### src/rtl/lsb_serializer.sv
// LSB-first parallel-to-serial feeder with valid/ready input, a one-word
// pending buffer for gapless back-to-back words, and word framing strobes.
module lsb_serializer #(
  parameter int WIDTH = 4
) (
  input  logic             clk,
  input  logic             clr,
  input  logic [WIDTH-1:0] p_in,
  input  logic             in_valid,
  output logic             in_ready,
  output logic             s_out,
  output logic             s_valid,
  output logic             word_start,
  output logic             word_done,
  output logic             busy
);

  localparam int CW = $clog2(WIDTH);

  localparam logic [0:0] IDLE  = 1'b0;
  localparam logic [0:0] SHIFT = 1'b1;

  logic [0:0]       state;
  logic [WIDTH-1:0] shreg;
  logic [WIDTH-1:0] pend;
  logic [CW-1:0]    bitcnt;
  logic             pend_valid;
  logic             accept;
  logic             last_bit;

  assign accept   = in_valid && in_ready;
  assign last_bit = (bitcnt == CW'(WIDTH - 1));

  // Word sequencing: load, shift, and hand over to the pending or incoming word
  always_ff @(posedge clk or posedge clr) begin
    if (clr) begin
      state      <= IDLE;
      shreg      <= {WIDTH{1'b0}};
      pend       <= {WIDTH{1'b0}};
      bitcnt     <= {CW{1'b0}};
      pend_valid <= 1'b0;
    end else begin
      case (state)
        IDLE: begin
          if (accept) begin
            shreg  <= p_in;
            bitcnt <= {CW{1'b0}};
            state  <= SHIFT;
          end
        end
        SHIFT: begin
          if (!last_bit) begin
            shreg  <= shreg >> 1;
            bitcnt <= bitcnt + CW'(1);
            if (accept) begin
              pend       <= p_in;
              pend_valid <= 1'b1;
            end
          end else if (pend_valid) begin
            // accept cannot coincide here: in_ready is low while pending is full
            shreg      <= pend;
            pend_valid <= 1'b0;
            bitcnt     <= {CW{1'b0}};
          end else if (accept) begin
            shreg  <= p_in;
            bitcnt <= {CW{1'b0}};
          end else begin
            bitcnt <= {CW{1'b0}};
            state  <= IDLE;
          end
        end
        default: begin
          state <= IDLE;
        end
      endcase
    end
  end

  // Output decode straight from registered state
  always_comb begin
    in_ready   = !clr && !pend_valid;
    s_valid    = (state == SHIFT);
    s_out      = (state == SHIFT) && shreg[0];
    word_start = (state == SHIFT) && (bitcnt == {CW{1'b0}});
    word_done  = (state == SHIFT) && last_bit;
    busy       = (state == SHIFT) || pend_valid;
  end

endmodule

### config.mk
export PLATFORM = ihp-sg13g2
export DESIGN_NAME = lsb_serializer
export DESIGN_NICKNAME = d
export VERILOG_FILES = /design/src/rtl/lsb_serializer.sv
export SDC_FILE = /design/constraint.sdc
export NUM_CORES = 1
export LEC_CHECK = 0
export BUFFER_PORTS_ARGS = -buffer_cell sg13g2_buf_2
export CORE_AREA = 24 24 87 90
export DETAILED_ROUTE_END_ITERATION = 8
export DIE_AREA = 0 0 111 114
export GPL_TIMING_DRIVEN = 0
export PLACE_DENSITY = 0.47
export SETUP_SLACK_MARGIN = 0.15
export SLEW_MARGIN = 20
export SYNTH_ARGS = -nofsm -noshare
export SYNTH_HDL_FRONTEND = slang
export SYNTH_SLANG_ARGS = --single-unit
### constraint.sdc
create_clock -name clk -period 1.6 [get_ports clk]
set_input_delay 0.48 -clock clk [delete_from_list [all_inputs] [get_ports clk]]
set_output_delay 0.48 -clock clk [all_outputs]
set_load 0.01 [all_outputs]
=== After elaboration in Yosys (flattened, before gate mapping) ===
Index checks and enable logic that the tools add are counted.

* Input port bits: 7
* Output and inout port bits: 6
* Register bits: 12

* Bitwise operators: 2
* Reductions and logical operators: 12
* Muxes and demuxes: 13
* Equal/unequal tests: 2
* $add $sub $neg: 1

{| class="wikitable"
|+ Operators by type and width
! kind !! number
|-
| 2-to-1 mux 4 bit || 3
|-
| case mux 4 bit (2 select lines) || 1
|-
| logical AND 1 bit || 5
|-
| 2-to-1 mux 1 bit || 5
|-
| 2-to-1 mux 2 bit || 2
|-
| case mux 2 bit (2 select lines) || 1
|-
| AND reduction 3 bit || 1
|-
| adder 2 x 1 -> 2 bit (second input constant) || 1
|-
| == test 2 bit (second input constant) || 1
|-
| logical NOT 1 bit || 2
|-
| logical NOT 2 bit || 1
|-
| != test 2 bit (second input constant) || 1
|-
| NOT 1 bit || 2
|-
| case mux 1 bit (2 select lines) || 1
|-
| AND reduction 2 bit || 1
|-
| nonzero test 2 bit || 1
|-
| logical OR 1 bit || 1
|}

=== Logic depth before layout (Yosys ltp) ===
* Depth in word-level cells: 7
* Depth in mapped cells: 5

=== Worst setup path after synthesis ===
Ideal clock, no wire load.

* Path type: in2reg
* Start point: in clr
* End point: reg pend[0]
* Path buffers: 1
* Arrival time: 1.146 ns
* Cell stages on the path: 5
* Path slack: 0.336 ns
* Library setup time: 0.118 ns
* Cell sequence: nor2_2 and2_1 buf_8 nand3_1 mux2_1

* Cells in the longest elaborated chain, start to end: 4

{| class="wikitable"
|+ RTL lines
! element !! RTL line !! RTL
|-
| start, declared || 7 || <nowiki>input logic clr,</nowiki>
|-
| logical NOT 1 bit || 81 || <nowiki>in_ready = !clr && !pend_valid;</nowiki>
|-
| logical AND 1 bit || 81 ||
|-
| logical AND 1 bit || 31 || <nowiki>assign accept = in_valid && in_ready;</nowiki>
|-
| AND reduction 3 bit (no line) || - ||
|-
| end signal, assigned || 39 || <nowiki>pend <= {WIDTH{1'b0}};</nowiki>
|-
| end signal, assigned || 56 || <nowiki>pend <= p_in;</nowiki>
|-
| end, declared || 25 || <nowiki>logic [WIDTH-1:0] pend;</nowiki>
|}

No other way between the ends.
A chain may end at the register's enable or synchronous reset.

=== Worst setup path in the final report ===
* Start point: reg state, in the netlist s_valid
* End point: out word_done

* Cells in the longest elaborated chain, start to end: 1

{| class="wikitable"
|+ RTL lines
! element !! RTL line !! RTL
|-
| start, declared || 23 || <nowiki>logic [0:0] state;</nowiki>
|-
| start signal, assigned || 37 || <nowiki>state <= IDLE;</nowiki>
|-
| start signal, assigned || 48 || <nowiki>state <= SHIFT;</nowiki>
|-
| start signal, assigned || 69 || <nowiki>state <= IDLE;</nowiki>
|-
| logical AND 1 bit || 85 || <nowiki>word_done = (state == SHIFT) && last_bit;</nowiki>
|-
| end, declared || 14 || <nowiki>output logic word_done,</nowiki>
|}

No other way between the ends.

==> results.sh <==
export IMPL_hold_buffers=0
export IMPL_grt_pass1_vias=533
export IMPL_port_buffer_count=12
export IMPL_fmax_ghz=0.737
export IMPL_rsz0062_at_grt="no"
export IMPL_worst_slew_pin_slew_ns=0.266
export IMPL_metal2_length_mm=1.26
export IMPL_gp_congestion=0.475
export IMPL_reg2reg_slack_ns=0.39
export IMPL_ys_seq_elements=12
export IMPL_syn_inst=63
export IMPL_worstReg2RegStart="pend_valid"
export IMPL_vdd_drop_max_v=0.00287
export IMPL_core_rowCount=16
export IMPL_n_fill_cell=257
export IMPL_status="completed"
export IMPL_crit_path_max_fanout=8
export IMPL_maxSlewViolCount=0
export IMPL_r2r_cells=5
export IMPL_hold_viol=0
export IMPL_place_ws_ns=0.123
export IMPL_maxCapViolCount=0
export IMPL_multi_input_comb_area_sq_um=492
export IMPL_clock_sinks=12
export IMPL_initial_core_util_pct=29.5
export IMPL_grt_max_degree=9
export IMPL_grt_use_total_pct=2.60
export IMPL_die_x_um=111
export IMPL_min_period_ns=1.36
export IMPL_ant_nets=0
export IMPL_avgSynthCellArea_sq_um=17.8
export IMPL_syn_num_nets=70
export IMPL_crit_path_end_kind="output port"
export IMPL_min_path_type="reg -> reg"
export IMPL_slew_headroom_pct=89.4
export IMPL_die_h_um=114
export IMPL_antenna_found_initial=0
export IMPL_ios=13
export IMPL_drcViolationCount=0
export IMPL_startpoint_type="flop"
export IMPL_wl_per_cell_um=27.4
export IMPL_die_area_sq_um=12700
export IMPL_drv_fanout=0
export IMPL_seq_area_sq_um=588
export IMPL_power_leakage_nw=163
export IMPL_synth_cell_types=20
export IMPL_cp_arrival_ns=0.88
export IMPL_antenna_cells=0
export IMPL_num_vias=510
export IMPL_hpwl_mm=1.67
export IMPL_areaGrowthSynthToFinish_pct=14.2
export IMPL_drive_gt1_share_pct=23.5
export IMPL_core_area_sq_um=3800
export IMPL_synth_seq_area_share_pct=52.4
export IMPL_fin_skew_ns=0.000994
export IMPL_synthesis_area_sq_um=1120
export IMPL_post_route_period_util_pct=84.8
export IMPL_cts_tree="done"
export IMPL_grt_pass1_wl_mm=3.46
export IMPL_wl_metal3_um=935
export IMPL_finalSetupTns_ns=0
export IMPL_htreeDepth=1
export IMPL_routed_wl_mm=2.22
export IMPL_finalSetupViolCount=0
export IMPL_cts_buffers=3
export IMPL_crit_required_ns=1.12
export IMPL_viasPerCell=6.30
export IMPL_power_density_nw_per_um2=892
export IMPL_grt_overflow=0
export IMPL_postLayoutSetupSlackWorst_ns=0.243
export IMPL_firstDrtPassIters=3
export IMPL_synth_warning_count=1
export IMPL_clock_latency_ns=0.16
export IMPL_critPathKind="reg -> out"
export IMPL_cp_endpoint="word_done"
export IMPL_metal4_length_um=18
export IMPL_rr_endpoint="pend[2]"
export IMPL_cts_buffer_depth=2
export IMPL_cp_startpoint="s_valid"
export IMPL_clkTransAtPathRegs_ns=0.07
export IMPL_finalNetCount=90
export IMPL_num_tap_cells=0
export IMPL_initialDrtViolationCount=44
export IMPL_root_buffer="buf_2"
## state kept, by name (all words and copies together), names as in the netlist
name	count
s_valid	1
pend	4
pend_valid	1
shreg	4
bitcnt	2
## critical path, stage by stage, from the launching register on
cell and delay (ns):
dfrbpq_1 0.24, buf_1 0.13, buf_2 0.14, and2_1 0.11
buf_2 0.09
## report_power, final
part           switching, mW  total (mW)  internal, mW
clock                 0.0578      0.0955        0.0375
combinational          0.182       0.367         0.185
sequential            0.0739       0.680         0.606
## cells by family (layout without fill, tap and decap cells)
kind of cell / Yosys count / after routing / synth area share (%)
buf+inv: 4 / 22 / 3.72
compound gates: 19 / 19 / 16.3
simple gates: 23 / 23 / 19.4
flops: 12 / 12 / 52.4
mux: 5 / 5 / 8.09
## cell type report
class                      instances  area share (%)
buffer                             2            2.41
clock buffer                       3            2.12
inverter                           2           0.850
multi-input combinational         47            38.4
sequential                        12            45.9
timing repair buffer              15            10.3
## through the flow
stage / total power, mW / utilization [%] / instance area (sq um) / cells / hold WS [ns]
2_1_floorplan: 0.921 / - / 1120 / 63 / 0.298
3_3_place_gp: 1.04 / 32.3 / 1230 / 75 / 0.315
3_5_place_dp: 1.05 / 32.9 / 1250 / 78 / 0.313
4_1_cts: 1.15 / 33.6 / 1280 / 81 / 0.332
5_1_grt: 1.22 / 33.7 / 1280 / 81 / 0.355
6_report: 1.14 / 33.7 / 1280 / 81 / 0.327
## metal layers
layer / global-route usage (%) / vias up / part of all wire [%]
Metal5: 0 / - / 0
Metal4: 0 / 0 / 0.81
Metal3: 3.92 / 4 / 42
Metal2: 6.90 / 236 / 57
Metal1: - / 270 / -
## cells in the final DEF, fill, tap and decap left out, types with 3 or more instances in the layout
master     n
mux2_1     5
buf_2     16
nand2_1    3
nand3b_1   3
buf_1      3
dfrbpq_1  12
o21ai_1   10
a22oi_1    4
nand2b_1   4
and2_1     4
a21oi_1    4
## worst min-delay path by stage
stage,startpoint,endpoint,slack [ns],depth (start not counted)
2_1_floorplan,pend[3],pend[3],0.30,1
6_report,pend[3],pend[3],0.33,1
5_1_grt,pend[0],pend[0],0.35,1
4_1_cts,pend[3],pend[3],0.33,1
3_3_place_gp,pend[3],pend[3],0.32,1
3_5_place_dp,pend[3],pend[3],0.31,1
## Yosys cell counts (all sizes together)
master,number,area [sq um]
o21ai,10,90.7
a22oi,4,43.4
a21o,1,12.7
inv,2,10.9
nor2,3,25.4
dfrbpq,12,588
nor2b,2,18.1
buf,2,30.8
a21oi,4,36.3
nand3b,3,38.1
mux2,5,90.7
nand3,1,9.07
or2,1,9.07
and3,1,12.7
nand2,4,32.7
and2,4,36.3
nand2b,4,36.3
## timing repair
item,CTS,global route
endpoints found under the setup margin,0,2
setup buffers,0,0
gates resized for setup,0,1
Power figures use the tool's default switching activity.
